**src/rtl/riscv_pkg.sv**
```systemverilog
// Shared RV32I pipeline definitions: word width, the bubble instruction,
// the default reset PC and the IF/ID pipeline register layout.
package riscv_pkg;

   localparam int XLEN = 32;

   // addi x0,x0,0 -- architectural no-op used as a pipeline bubble
   localparam logic [XLEN-1:0] NOP_INSTR_DEF = 32'h0000_0013;

   // Default PC after reset; must be word-aligned
   localparam logic [XLEN-1:0] RESET_PC_DEF  = 32'h0000_0000;

   // IF/ID register contents, shared with decode
   typedef struct packed {
      logic [XLEN-1:0] pc;
      logic [XLEN-1:0] pc4;
      logic [XLEN-1:0] instr;
      logic            valid;
   } if_id_t;

   // Bubble value written into IF/ID on reset and flush
   function automatic if_id_t if_id_bubble(input logic [XLEN-1:0] nop);
      if_id_t b;
      b.pc    = '0;
      b.pc4   = '0;
      b.instr = nop;
      b.valid = 1'b0;
      return b;
   endfunction

endpackage

```
**src/rtl/fetch_stage_if.sv**
```systemverilog
// Instruction-memory port of the fetch stage. The memory answers
// combinationally: imem_instr_i is valid in the same cycle as imem_addr_o.
import riscv_pkg::*;

interface fetch_stage_if;

   logic [XLEN-1:0] imem_addr_o;
   logic [XLEN-1:0] imem_instr_i;

   // Fetch side drives the address and receives the instruction
   modport master (output imem_addr_o, input imem_instr_i);

   // Memory side returns the instruction for the presented address
   modport slave  (input imem_addr_o, output imem_instr_i);

endinterface

```
**src/rtl/fetch_stage_if_id_reg.sv**
```systemverilog
// IF/ID pipeline register with hold (stall) and clear-to-bubble (flush).
// Priority: reset > clear > hold > load.
import riscv_pkg::*;

module if_id_reg #(
   parameter logic [XLEN-1:0] NOP_INSTR = NOP_INSTR_DEF
) (
   input  logic   clk,
   input  logic   reset,
   input  logic   hold,
   input  logic   clear,
   input  if_id_t d,
   output if_id_t q
);

   // Pipeline register: bubble on reset/clear, keep on hold, else capture
   always_ff @(posedge clk) begin
      // NOTE: sequential state uses non-blocking assignments only, so every
      // register samples pre-edge values regardless of process order.
      if (reset) begin
         q <= if_id_bubble(NOP_INSTR);
      end else if (clear) begin
         q <= if_id_bubble(NOP_INSTR);
      end else if (!hold) begin
         q <= d;
      end
   end

endmodule

```
**src/rtl/fetch_stage.sv**
```systemverilog
// IF stage of the 5-stage RV32I pipeline: owns the PC, drives the fetch
// address and loads the IF/ID register. Redirect (flush) beats stall.
// Optional build macro FETCH_PERF_CNT_EN adds fetch/bubble counters.
import riscv_pkg::*;

module fetch_stage #(
   parameter logic [XLEN-1:0] RESET_PC  = RESET_PC_DEF,
   parameter logic [XLEN-1:0] NOP_INSTR = NOP_INSTR_DEF
) (
   input  logic               clk,
   input  logic               reset,
   input  logic               stall_i,
   input  logic               flush_i,
   input  logic [XLEN-1:0]    redirect_pc_i,
   fetch_stage_if.master      imem,
   output logic [XLEN-1:0]    if_id_pc_o,
   output logic [XLEN-1:0]    if_id_pc4_o,
   output logic [XLEN-1:0]    if_id_instr_o,
   output logic               if_id_valid_o
`ifdef FETCH_PERF_CNT_EN
   ,
   output logic [XLEN-1:0]    fetch_count_o,
   output logic [XLEN-1:0]    bubble_count_o
`endif
);

   logic [XLEN-1:0] pc;
   logic [XLEN-1:0] pc_plus4;
   logic [XLEN-1:0] redirect_aligned;
   if_id_t          if_id_d;
   if_id_t          if_id_q;

   // Word-align the target: the two low bits are simply masked off
   assign redirect_aligned = redirect_pc_i & ~32'h3;
   // Wraps modulo 2^32 at the top of the address space
   assign pc_plus4         = pc + 32'd4;

   // Fetch address comes straight from the PC register
   assign imem.imem_addr_o = pc;

   // Next IF/ID contents on a normal advance
   always_comb begin
      // NOTE: every always_comb output gets a default first so no path can
      // leave it unassigned and infer a latch.
      if_id_d       = if_id_bubble(NOP_INSTR);
      if_id_d.pc    = pc;
      if_id_d.pc4   = pc_plus4;
      if_id_d.instr = imem.imem_instr_i;
      if_id_d.valid = 1'b1;
   end

   // Program counter: reset, redirect, hold or advance
   always_ff @(posedge clk) begin
      if (reset) begin
         pc <= RESET_PC;
      end else if (flush_i) begin
         pc <= redirect_aligned;
      end else if (!stall_i) begin
         pc <= pc_plus4;
      end
   end

   if_id_reg #(
      .NOP_INSTR (NOP_INSTR)
   ) u_if_id_reg (
      .clk   (clk),
      .reset (reset),
      .hold  (stall_i),
      .clear (flush_i),
      .d     (if_id_d),
      .q     (if_id_q)
   );

   assign if_id_pc_o    = if_id_q.pc;
   assign if_id_pc4_o   = if_id_q.pc4;
   assign if_id_instr_o = if_id_q.instr;
   assign if_id_valid_o = if_id_q.valid;

`ifdef FETCH_PERF_CNT_EN
   // Count normal advances and flush-inserted bubbles; stalls count nothing
   always_ff @(posedge clk) begin
      if (reset) begin
         fetch_count_o  <= '0;
         bubble_count_o <= '0;
      end else if (flush_i) begin
         bubble_count_o <= bubble_count_o + 32'd1;
      end else if (!stall_i) begin
         fetch_count_o  <= fetch_count_o + 32'd1;
      end
   end
`endif

endmodule
```
**src/flat_wrapper.sv**
```systemverilog
// flat-port wrapper written by rule: the top's interface ports become plain ports
module fetch_stage_flat 
#(
   parameter logic [XLEN-1:0] RESET_PC  = RESET_PC_DEF,
   parameter logic [XLEN-1:0] NOP_INSTR = NOP_INSTR_DEF
)
  (clk, reset, stall_i, flush_i, redirect_pc_i, if_id_pc_o, if_id_pc4_o, if_id_instr_o, if_id_valid_o, imem_imem_addr_o, imem_imem_instr_i);
  fetch_stage_if imem_i ();
  input  logic clk;
  input  logic reset;
  input  logic stall_i;
  input  logic flush_i;
  input  logic [XLEN-1:0] redirect_pc_i;
  output logic [XLEN-1:0] if_id_pc_o;
  output logic [XLEN-1:0] if_id_pc4_o;
  output logic [XLEN-1:0] if_id_instr_o;
  output logic if_id_valid_o;
  output wire logic [$bits(imem_i.imem_addr_o)-1:0] imem_imem_addr_o;
  input wire logic [$bits(imem_i.imem_instr_i)-1:0] imem_imem_instr_i;
  assign imem_imem_addr_o = imem_i.imem_addr_o;
  assign imem_i.imem_instr_i = imem_imem_instr_i;
  fetch_stage #(.RESET_PC(RESET_PC), .NOP_INSTR(NOP_INSTR)) u_core (.clk(clk), .reset(reset), .stall_i(stall_i), .flush_i(flush_i), .redirect_pc_i(redirect_pc_i), .imem(imem_i), .if_id_pc_o(if_id_pc_o), .if_id_pc4_o(if_id_pc4_o), .if_id_instr_o(if_id_instr_o), .if_id_valid_o(if_id_valid_o));
endmodule
```
**config.mk**
```make
export PLATFORM = asap7
export DESIGN_NAME = fetch_stage_flat
export DESIGN_NICKNAME = d
export VERILOG_FILES = /design/src/rtl/riscv_pkg.sv /design/src/rtl/fetch_stage_if.sv /design/src/rtl/fetch_stage_if_id_reg.sv /design/src/rtl/fetch_stage.sv /design/src/flat_wrapper.sv
export SDC_FILE = /design/constraint.sdc
export NUM_CORES = 1
export LEC_CHECK = 0
export ABC_AREA = 1
export BUFFER_PORTS_ARGS = -buffer_cell BUFx2_ASAP7_75t_R
export CORE_MARGIN = 1.2
export CORE_UTILIZATION = 40
export CORNER = TC
export CTS_CLUSTER_SIZE = 12
export DETAILED_ROUTE_END_ITERATION = 16
export PLACE_DENSITY = 0.66
export SYNTH_ARGS = -nofsm -noshare
export SYNTH_HDL_FRONTEND = slang
export SYNTH_HIERARCHICAL = 1
export SYNTH_MINIMUM_KEEP_SIZE = 0
export SYNTH_SLANG_ARGS = --single-unit
```
**constraint.sdc**
```tcl
# times in ps, capacitances in fF
create_clock -name clk -period 300 [get_ports clk]
set_clock_uncertainty 15 [all_clocks]
set_input_delay 15 -clock clk [delete_from_list [all_inputs] [get_ports clk]]
set_output_delay 15 -clock clk [all_outputs]
set_load 0.5 [all_outputs]
```
Yosys cells after proc, flatten, opt, wreduce, memory -nomap -nowiden
Index checks and enable logic that the tools add are counted.
{"block": "totals", "regBits": 129, "in_bits": 68}
{"block": "classes", "n_reduce_logical": 1, "n_eq_ne": 1, "n_addsub": 1, "n_mux": 2}
{"operator": "$mux W32", "count": 2}
{"operator": "$add A32 B3 Y32 const B", "count": 1}
{"operator": "$ne A2 B1 Y1 const B", "count": 1}
{"operator": "$reduce_or A2 Y1", "count": 1}

Longest topological paths before layout
Gate-level depths: netlist of run 1.
{"block": "depth", "ltp_word": 3, "ltp_mapped": 10, "ltp_nobuf": 9}

Modules after synthesis
The synthesis of run 1 kept the hierarchy.
{"mod": "if_id_reg", "area_each_um2": 64.852, "seq_area_each_um2": 28.285, "cells_per_inst": 519, "instances": 1}
{"mod": "fetch_stage", "area_each_um2": 39.060, "seq_area_each_um2": 8.748, "cells_per_inst": 327, "instances": 1}

Worst setup path before layout of run 1
OpenSTA, ideal clock, no wires.
{"block": "synth_timing", "path_type": "reg2reg", "from": "reg u_core.pc[2], in the netlist u_core/imem.imem_addr_o[2]", "to": "reg u_core/u_if_id_reg/q[57] (netlist name)", "period_less_slack_ps": 297.4, "t_arrival_ps": 261.6, "t_required_ps": 264.2, "setup_time_ps": 20.8, "n_path_buf": 0, "path_stages_with_launch": 10, "path_slack_ps": 2.6, "path_cell_list": "DFFHQNx1 > NOR2x2 > NAND2x1 > NOR2x2 > NAND2x2 > INVx1 > NAND2x1 > AND2x2 > NAND2x1 > AOI21x1"}
{"block": "synth_via", "elab_chain_cells": 1}
{"element": "start: declaration", "line": "fetch_stage.sv:27", "source": "logic [XLEN-1:0] pc;"}
{"element": "start signal: assignment", "line": "fetch_stage.sv:57", "source": "pc <= redirect_aligned;"}
{"element": "start signal: assignment", "line": "fetch_stage.sv:59", "source": "pc <= pc_plus4;"}
{"element": "$add A32 B3 Y32", "line": "fetch_stage.sv:36", "source": "assign pc_plus4 = pc + 32'd4;"}
{"element": "net u_core.pc_plus4[24]", "line": "fetch_stage.sv:28", "source": "logic [XLEN-1:0] pc_plus4;"}
{"element": "end signal: assignment", "line": "fetch_stage_if_id_reg.sv:21", "source": "q <= if_id_bubble(NOP_INSTR);"}
{"element": "end signal: assignment", "line": "fetch_stage_if_id_reg.sv:23", "source": "q <= if_id_bubble(NOP_INSTR);"}
{"element": "end: declaration", "line": "fetch_stage_if_id_reg.sv:13", "source": "output if_id_t q"}
The timed path passes the listed nets, and every way through them passes these cells.
A chain may end at the register's enable or synchronous reset.

Worst setup path in the final report of run 1
{"block": "layout_timing", "from": "reg u_core.pc[11], in the netlist u_core/imem.imem_addr_o[11]", "to": "reg u_core.pc[18], in the netlist u_core/imem.imem_addr_o[18]"}
{"block": "layout_via", "elab_chain_cells": 3}
{"element": "$add A32 B3 Y32", "line": "fetch_stage.sv:36"}
{"element": "net u_core.pc_plus4[18]", "line": "fetch_stage.sv:28"}
{"element": "$mux W32", "line": "fetch_stage.sv:58", "source": "end else if (!stall_i) begin"}
{"element": "$mux W32", "line": "fetch_stage.sv:56", "source": "end else if (flush_i) begin"}
The timed path passes the listed nets, and every way through them passes these cells. The select of a mux whose other input is x is not followed.

==> results of run 1 <==
[what timing repair did]
item	CTS	global route
endpoints found under the setup margin	0	11
endpoints found under the hold margin	95	38
setup buffers	0	9
hold buffers	235	21
resized for setup	0	1
[sequential cells by signal, indices dropped and copies added (netlist names)]
register	flops
u_core/u_if_id_reg/q	97
u_core/imem.imem_addr_o	30
[layer usage]
| metal | part of all wire | vias to the layer above | GRT usage |
|---|---|---|---|
| M2 | 0.42 | 4440 | 0.2117 |
| M6 | 0 | 0 | 0 |
| M1 | - | 3494 | - |
| M4 | 0.081 | 94 | 0.02879 |
| M7 | 0 | - | 0 |
| M3 | 0.46 | 396 | 0.1723 |
| M5 | 0.032 | 0 | 0.02357 |
[final cells by class]
type | instances | area (sq um) | share of cell area
Clock buffer | 26 | 6.065 | 0.04175
Clock inverter | 6 | 0.5540 | 0.003813
Inverter | 136 | 6.051 | 0.04165
Multi-Input combinational cell | 532 | 55.75 | 0.3837
Sequential cell | 127 | 37.05 | 0.2550
Tap cell | 118 | 3.441 | 0.02368
Tie cell | 7 | 0.3062 | 0.002107
Timing Repair Buffer | 482 | 36.07 | 0.2483
[cells in the mapped netlist (2+ instances only)]
library cell  number
AND2x2            16
AO31x2             2
AOI21x1          129
AOI22x1           30
BUFx12f            2
BUFx2             25
BUFx3              7
BUFx4f             5
BUFx6f            10
DFFHQNx1         127
INVx1            133
NAND2x1          249
NAND2x2            4
NAND3x1           14
NOR2x1            43
NOR2x2             4
NOR3x1             6
OAI21x1           11
OR2x2              7
XOR2x2            16
[through the flow]
stage / utilization / setup TNS (ps)
floorplan: - / 0
global placement: 0.4666 / 0
detailed placement: 0.4666 / 0
CTS: 0.5596 / 0
global route: 0.5687 / -2.601
finish: 0.5687 / 0
[worst reg2reg max path, stage by stage, from the launching register on]
cell and delay (ps):
DFFHQNx1 68, NOR2x1 29, NAND2x1 30, NOR2x1 31, NAND2x2 27, XOR2x2 31, NAND2x1 11, AOI21x1 13
BUFx2 24
[worst max path at each step]
stage	start	end	slack, ps	cells past startpoint
2_1_floorplan	u_core/imem.imem_addr_o[2]	u_core/u_if_id_reg/q[57]	3	9
3_3_place_gp	u_core/imem.imem_addr_o[3]	u_core/u_if_id_reg/q[57]	10	9
3_5_place_dp	u_core/imem.imem_addr_o[3]	u_core/u_if_id_reg/q[57]	8	9
4_1_cts	u_core/imem.imem_addr_o[3]	u_core/imem.imem_addr_o[24]	3	9
5_1_grt	u_core/imem.imem_addr_o[3]	u_core/imem.imem_addr_o[24]	-1	9
6_report	u_core/imem.imem_addr_o[11]	u_core/imem.imem_addr_o[18]	7	8
[kinds of logic (layout without fill, tap and decap cells)]
| logic type | count (synthesis) | after routing |
|---|---|---|
| other | 2 | 7 |
| AOI/OAI and AO/OA | 172 | 172 |
| xor gates and xnor gates | 16 | 16 |
| and+or+nand+nor | 344 | 344 |
| buffers and inverters | 185 | 650 |
| DFF | 127 | 127 |
[power by group]
part	internal, W	leakage (nW)	switching [W]
combinational	0.000106	93.3	0.000120
clock	0.000438	9.92	0.000232
sequential	0.000522	28.2	0.0000112
==> summary.md, run 1 <==
| Metric | Value |
|---|---|
| CTS buffer count | `17` |
| Hold_sp | `redirect_pc_i[6]` |
| Post-synth top flop | `DFFHQNx1` |
| Final max-slew violation count | `0` |
| Hpwl dp | `1798 um` |
| DR WL M4 | `207 um` |
| Setup violations, final | `0` |
| Fraction of the mapped netlist area in simple logic gates | `0.3081` |
| Drt total wl | `2568 um` |
| Global-route wire length before repair | `3945 um` |
| Startpoint Class | `register` |
| M2 Routed Length | `1090 um` |
| Tcrit/Tclk final | `0.9783` |
| Finished Cell Area | `145.3 sq um` |
| Clock sinks | `127` |
| Worst Path Class, Setup | `register to register` |
| Crit path max-delay family | `simple AND/OR/NAND/NOR gates` |
| Largest family of logic cells by synthesized area | `simple AND/OR/NAND/NOR gates` |
| Syn Area/Cell | `0.1228 sq um` |
| Power consumption | `0.001429 W` |
| Crit-path slowest cell | `DFFHQNx1` |
| Reg-to-reg startpoint | `u_core/imem.imem_addr_o[11]` |
| Worst Path Max Fanout | `4` |
| Seq/Total Area, Yosys | `0.3564` |
| Hold Slack | `4.235 ps` |
| Total congestion overflow | `0` |
| CP Cell Sequence | `NOR2x1 > NAND2x1 > NOR2x1 > NAND2x2 > XOR2x2 > NAND2x1 > AOI21x1 > BUFx2` |
| Worst-Margin Slew | `161.1 ps` |
| Result of the run | `completed` |
| Placer Congestion | `0.5623` |
| Routed len/inst | `1.791 um` |
| Worst Path Required | `355 ps` |
| Die Width | `18.52 um` |
| Crit path capture type | `register` |
| Final hold vios | `0` |
| Worst R2R End | `u_core/imem.imem_addr_o[18]` |
| Residual DRC count | `0` |
| Most frequent cells in the layout | `448 x BUFx2, 249 x NAND2x1, 133 x INVx1` |
| Nets | `1371` |
| Post-synth ARST share | `0` |
| Commonest non-fill, non-tap cell in the layout | `BUFx2` |
| VDD IR max | `4.606 mV` |
| Share of cells above drive strength 1 | `0.4309` |
| Clock Latency Late Sink | `85 ps` |
| Dpl cells | `1137` |
| Finished Layout Cells | `1434` |
| Tmin final | `293.5 ps` |
| Filler cell count in the final layout | `1399` |
| Number of synthesized register bits | `127` |
| CTS H-tree lvls | `4` |
| Post-synthesis adder-cell area fraction | `0` |
| Clock Tree Buf Depth | `2` |
| Area Growth Syn to Fin | `39.82%` |
| Synth warnings | `34` |
| Post-Syn Area | `103.9 sq um` |
| TritonCTS clock tree | `done` |
| Xor/xnor share of the synthesized area | `0.02469` |
| Antenna viol nets, final | `0` |
| Arr. time, crit path | `348 ps` |
| Largest net degree at the start of global routing | `57` |
| Number of distinct library cells after synthesis | `26` |
| FMAX | `3407 MHz` |
| Hold EP | `u_core/imem.imem_addr_o[6]` |
| Pwr/cell area | `9836 nW/um^2` |
| Drt first pass iters | `3` |
| Final WS setup | `6.515 ps` |
| Height of the die | `18.52 um` |
| Via count | `8424` |
| Dpl ws | `7.717 ps` |
| CORE AREA | `255.5 sq um` |
| Share of the synthesized area in the top cell type | `0.3564` |
| Lkg Pwr | `131.4 nW` |
| WHS Path Cells | `7` |
| Compound-gate portion of the synthesized area | `0.2037` |
| Buf/Inv on CP | `1` |
| Io pins | `197` |
| Starting Density | `0.4067` |
| DIE AREA | `342.9 sq um` |
| Vias/cell | `5.874` |
| Clock Pin Slew Worst Setup and Hold Paths | `16 ps` |
| Placed inst area | `119.2 sq um` |
| Reg2reg path depth | `8` |
| Worst R2R Setup Slack | `7 ps` |
| Drt initial violations | `77` |
| Largest area contributor in the netlist | `DFFHQNx1` |
| M3 wire len | `1189 um` |
| Worst hold-check path type | `input port to register` |
| Relative slew slack | `0.4967` |
| Area contributors post-synth | `DFFHQNx1 36%, NAND2x1 21%, AOI21x1 14%` |
| IO buf count | `192` |
| Vias in the first global route | `7896` |
| GRT Util Overall | `0.08934` |
| Number of max-cap violations | `0` |
| Rows | `59` |
| Antenna cells | `0` |
| Root buffer cell | `BUFx4` |
| Mapped Cells | `846` |
| CP max stage delay | `68 ps` |
Power figures use the tool's default switching activity.
==> inputs of run 2 (changes only) <==
CORE_ASPECT_RATIO = 1.1   (was unset)
==> run 2 against run 1 <==
Hold slack lost 1.1 ps. Critical endpoint is now u_core/imem.imem_addr_o[12]. Worst setup slack gained 2.9 ps. Maximum frequency grew 1.0%. Core utilization is essentially flat. Global-route usage grew 0.18 points. Total power grew 1.2%. Sequential power is essentially flat. Cell count grew 0.42%.
==> summary.md, run 2 (synthesis gave the netlist of run 1 again) <==
| Metric | Value |
|---|---|
| Result of the run | `completed` |
| Rows | `62` |
| Layout Utilization | `0.5691` |
| Via count | `8494` |
| Number of flip-flops in the largest register | `97` |
| Height of the die | `19.30 um` |
| Dpl ws | `11.48 ps` |
| Commonest non-fill, non-tap cell in the layout | `BUFx2` |
| CP max stage delay | `62 ps` |
| Lkg Pwr | `131.3 nW` |
| Area Growth Syn to Fin | `40.11%` |
| Worst hold-check path type | `input port to register` |
| Relative slew slack | `0.4833` |
| Clock Latency Late Sink | `87 ps` |
| Arr. time, crit path | `347 ps` |
| Antenna viol nets, final | `0` |
| Final hold vios | `0` |
| Pwr/cell area | `9933 nW/um^2` |
| Root buffer cell | `BUFx4` |
| RSZ-0062 raised after global routing | `no` |
| Global-route wire length before repair | `4019 um` |
| DIE AREA | `343.0 sq um` |
| Crit path capture type | `register` |
| Final WS setup | `9.427 ps` |
| CORE AREA | `255.8 sq um` |
| Most frequent cells in the layout | `451 x BUFx2, 248 x NAND2x1, 133 x INVx1` |
| Setup violations, final | `0` |
| Antenna cells | `0` |
| Placer Congestion | `0.6026` |
| Sum of negative setup slack | `0 ps` |
| Drt initial violations | `60` |
| Largest net degree at the start of global routing | `74` |
| Routed len/inst | `1.788 um` |
| Worst R2R Setup Slack | `9 ps` |
| Tcrit/Tclk final | `0.9686` |
| Share of cells above drive strength 1 | `0.4316` |
| Vias in the first global route | `8162` |
| Nets | `1371` |
| Crit-path slowest cell | `DFFHQNx1` |
| Worst Path Required | `356 ps` |
| FMAX | `3441 MHz` |
| Startpoint Class | `register` |
| VDD IR max | `5.458 mV` |
| Total congestion overflow | `0` |
| CTS buffer count | `17` |
| Die Width | `17.77 um` |
| Clock sinks | `127` |
| Worst-Margin Slew | `165.3 ps` |
| TritonCTS clock tree | `done` |
| Final max-slew violation count | `0` |
| Hpwl dp | `1793 um` |
| Drt first pass iters | `3` |
| Clock Pin Slew Worst Setup and Hold Paths | `17 ps` |
| GRT Util Overall | `0.09111` |
| Starting Density | `0.4062` |
| CTS H-tree lvls | `4` |
| Worst Path Class, Setup | `register to register` |
| Top reg by flops | `u_core/u_if_id_reg/q` |
| Residual DRC count | `0` |
| Tmin final | `290.6 ps` |
| Io pins | `197` |
| IO buf count | `192` |
| Clock Tree Buf Depth | `2` |
| Worst Path Max Fanout | `5` |
| CP Cell Sequence | `NOR2x2 > NAND2x2 > NOR2x2 > NAND2x1 > XOR2x2 > NAND2x1 > AOI21x1 > BUFx2` |
| Number of max-cap violations | `0` |
| Drt total wl | `2574 um` |
| Vias/cell | `5.899` |
-- run 2: changes by cell type in the layout (fill, tap and decap cells not counted) --
cell     previous run  this run
BUFx2             448       451
BUFx10             17        19
BUFx3              27        25
BUFx6f              7         5
INVx3               3         2
INVx5               1         2
INVx6               2         1
NAND2x1           249       248
NAND2x2             4         5
-- run 2: area by class of cell --
type / count / area (sq um)
Tap cell: 124 / 3.616
Clock buffer: 27 / 6.401
Fill cell: 1401 / 110.2
Timing Repair Buffer: 482 / 35.90
Multi-Input combinational cell: 532 / 55.81
Sequential cell: 127 / 37.05
Tie cell: 7 / 0.3062
Inverter: 136 / 6.051
Clock inverter: 5 / 0.4666
-- run 2: repair_timing --
item | 4_1_cts | 5_1_grt
setup endpoints to repair | 0 | 12
setup buffers | 0 | 3
resized for setup | 0 | 2
hold buffers | 239 | 21
hold endpoints to repair | 84 | 34
-- run 2: worst paths after layout --
| check | start | to | depth (start not counted) |
|---|---|---|---|
| setup reg to reg | u_core/imem.imem_addr_o[2] | u_core/imem.imem_addr_o[12] | 8 |
| hold reg to reg | u_core/u_if_id_reg/q[60] | u_core/u_if_id_reg/q[60] | 3 |
| hold / removal | redirect_pc_i[3] | u_core/imem.imem_addr_o[3] | 7 |
| setup / recovery | u_core/imem.imem_addr_o[2] | u_core/imem.imem_addr_o[12] | 8 |
-- run 2: metrics by stage --
step | cell area (sq um) | power [W] | hold WS, ps | instances
floorplan | 104.1 | 0.0006736 | 8.107 | 851
global placement | 119.4 | 0.0007172 | 26.76 | 1145
detailed placement | 119.4 | 0.0007177 | 27.23 | 1145
CTS | 143.7 | 0.001450 | -58.69 | 1416
global route | 145.6 | 0.001482 | 0.7476 | 1440
finish | 145.6 | 0.001446 | 3.179 | 1440
-- run 2: per-layer routing --
metal | vias to the layer above | global-route usage | routed length [um]
M1 | 3494 | - | -
M4 | 108 | 0.03306 | 202
M2 | 4472 | 0.1944 | 999
M3 | 420 | 0.1889 | 1277
M7 | - | 0 | 0
M6 | 0 | 0 | 0
M5 | 0 | 0.02580 | 95
-- run 2: power by group --
group / switching (W) / total (W) / internal [W]
sequential: 0.0000111 / 0.000533 / 0.000522
clock: 0.000226 / 0.000687 / 0.000461
combinational: 0.000120 / 0.000225 / 0.000106
total: 0.000357 / 0.00145 / 0.00109
-- run 2: worst max-delay path: cells and delay by family, from the launching register on --
| family | cells | cell delay [ps] |
|---|---|---|
| AO/OA/AOI/OAI | 1 | 12 |
| buffers and inverters | 1 | 23 |
| AND/OR/NAND/NOR | 5 | 128 |
| XOR/XNOR | 1 | 32 |
| flip-flops | 1 | 62 |
==> inputs of run 3 (changes only) <==
PLACE_DENSITY = 0.68   (was 0.66)
SETUP_SLACK_MARGIN = 40.0   (was unset)
SKIP_CTS_REPAIR_TIMING = 1   (was unset)
SYNTH_HIERARCHICAL = unset   (was 1)
SYNTH_MINIMUM_KEEP_SIZE = unset   (was 0)
==> run 3 against run 2 <==
The flow now finishes with violations (hold timing). Total power decreased by 6.6%. Via count decreased by 13%. Critical path depth decreased by 1. Sequential share of layout area increased by 3.5 points. Core utilization increased by 2.5 points. Hold slack got worse by 14 ps. Sequential power decreased by 2%. Register-to-register slack improved by 27 ps. Clock power decreased by 7.6%. Maximum frequency increased by 10%. Worst setup slack improved by 27 ps. Cell count decreased by 16%. Critical endpoint is now u_core.imem.imem_addr_o[26].
==> summary.md, run 3 <==
| Metric | Value |
|---|---|
| Result of the run | `finished, violations left` |
| Failing checks | `hold timing` |
| Post-synth top cells | `132 x INVx1, 123 x DFFHQNx1, 108 x OA21x2` |
| Seq/Total Area, Yosys | `0.4208` |
| Multi-input logic area | `41.33 sq um` |
| Number of synthesized register bits | `123` |
| Residual DRC count | `0` |
| IO buf count | `188` |
| Vias/cell | `6.087` |
| Commonest non-fill, non-tap cell in the layout | `BUFx2` |
| GRT M3 Usage | `0.1522` |
| Hpwl dp | `1509 um` |
| Via count | `7390` |
| Worst Path Required | `360 ps` |
| Worst R2R Setup Slack | `37 ps` |
| VDD IR max | `4.273 mV` |
| Number of flip-flops in the largest register | `93` |
| Finished Cell Area | `124.2 sq um` |
| Hold Slack | `-11.12 ps` |
| Register area | `35.91 sq um` |
| Area contributors post-synth | `DFFHQNx1 42%, OA21x2 13%, NAND2x1 7.3%` |
| Clock Tree Buf Depth | `2` |
| Tcrit/Tclk final | `0.8782` |
| M4 usage | `0.03153` |
| Antenna cells | `0` |
| DIE AREA | `289.0 sq um` |
| Global-route wire length before repair | `3083 um` |
| Die Width | `16.32 um` |
| Filler cell count in the final layout | `1088` |
| Worst-Margin Slew | `150.8 ps` |
| Drt first pass iters | `3` |
| Most frequent cells in the layout | `391 x BUFx2, 132 x INVx1, 120 x DFFHQNx1` |
| Number of max-cap violations | `0` |
| Sum of negative setup slack | `0 ps` |
| Clock Latency Late Sink | `83 ps` |
| Vias in the first global route | `5931` |
| Number of distinct library cells after synthesis | `25` |
| Setup violations, final | `0` |
| Largest area contributor in the netlist | `DFFHQNx1` |
| Final hold vios | `7` |
| GRT Util Overall | `0.08344` |
| Antenna viol nets, final | `0` |
| Nets | `1157` |
| Share of cells above drive strength 1 | `0.5490` |
| Startpoint Class | `register` |
| Drt total wl | `2205 um` |
| CTS buffer count | `17` |
| Share of the synthesized area in the top cell type | `0.4208` |
| Area Growth Syn to Fin | `45.69%` |
| Io pins | `197` |
| Worst hold-check path type | `input port to register` |
| Pwr/cell area | `10880 nW/um^2` |
| Largest net degree at the start of global routing | `60` |
| Post-synth top flop | `DFFHQNx1` |
| Synth warnings | `1` |
| Most used standard cell by instance count after synthesis | `INVx1` |
| Final max-slew violation count | `0` |
| Mapped Cells | `686` |
| Post-Syn Area | `85.24 sq um` |
| Clock sinks | `123` |
| Root buffer cell | `BUFx4` |
| Worst Path Max Fanout | `7` |
| Height of the die | `17.71 um` |
| CORE AREA | `209.0 sq um` |
| Clock Pin Slew Worst Setup and Hold Paths | `15 ps` |
| TritonCTS clock tree | `done` |
| Tmin final | `263.5 ps` |
| Routed len/inst | `1.816 um` |
| GR Util M2 | `0.1969` |
| Post-synth ARST share | `0` |
| Total congestion overflow | `0` |
| Syn Area/Cell | `0.1242 sq um` |
| Top reg by flops | `u_core.u_if_id_reg.q` |
| Drt initial violations | `110` |
| RSZ-0062 raised after global routing | `yes` |
| Crit path capture type | `register` |
| Worst Path Class, Setup | `register to register` |
| Arr. time, crit path | `323 ps` |
| FMAX | `3796 MHz` |
| Grt peak-use layer | `M2` |
| Lkg Pwr | `118.3 nW` |
| Placer Congestion | `0.5505` |
| Relative slew slack | `0.5288` |
| Placed inst area | `100.7 sq um` |
| CTS H-tree lvls | `4` |
| Rows | `56` |
| Starting Density | `0.4078` |
| Power consumption | `0.001351 W` |
-- run 3: logic make-up (layout without fill, tap and decap cells) --
family,after synthesis,count (layout),share of synthesized area
AOI/OAI and AO/OA,224,224,0.2963
DFF,123,123,0.4208
and+or+nand+nor,161,161,0.1728
xor gates and xnor gates,3,3,0.005645
buffers and inverters,174,585,0.1040
other,1,6,0.0005132
-- run 3: final cells by class --
cell class              instances  area share
well taps                     112     0.02630
clock inverters                 8    0.005753
tie cells                       6    0.002113
repair buffers                418      0.2504
clock buffers                  24     0.04544
flip-flops and latches        123      0.2892
multi-input cells             388      0.3329
inverters                     135     0.04790
-- run 3: path summary, 6_finish.rpt --
| kind | startpoint | to | cells past startpoint |
|---|---|---|---|
| setup reg to reg | u_core.imem.imem_addr_o[5] | u_core.imem.imem_addr_o[26] | 7 |
| hold / removal | redirect_pc_i[18] | u_core.imem.imem_addr_o[18] | 6 |
| setup / recovery | u_core.imem.imem_addr_o[5] | u_core.imem.imem_addr_o[26] | 7 |
| hold reg to reg | u_core.u_if_id_reg.q[39] | u_core.u_if_id_reg.q[39] | 1 |
-- run 3: where the power goes --
group	switching, W	total [W]	internal, W
logic	0.0000866	0.000192	0.000106
clock network	0.000223	0.000635	0.000412
registers	0.0000127	0.000523	0.000511
-- run 3: routing by layer --
metal | vias up | wire length [um]
M1 | 2985 | -
M2 | 3873 | 913
M3 | 422 | 999
M4 | 110 | 216
M5 | 0 | 76
M6 | 0 | 0
M7 | - | 0
-- run 3: critical path, stage by stage, from the launching register on --
cell      delay, ps
DFFHQNx1         64
NOR2x1           24
NAND2x2          26
NOR2x2           28
NAND2x2          34
NOR2x2           24
OAI21x1          23
OAI21x1          12
-- run 3: per-stage QoR --
step                      setup WS [ps]  utilization  std cells  hold slack [ps]
after detailed placement          15.81       0.4817        964            23.94
after floorplan                   36.28            -        691           -3.727
after global routing              26.26       0.5941       1214           -12.48
after CTS                         18.05       0.5121        996           -66.01
final                             36.54       0.5941       1214           -11.12
after global placement            20.66       0.4817        964            23.53
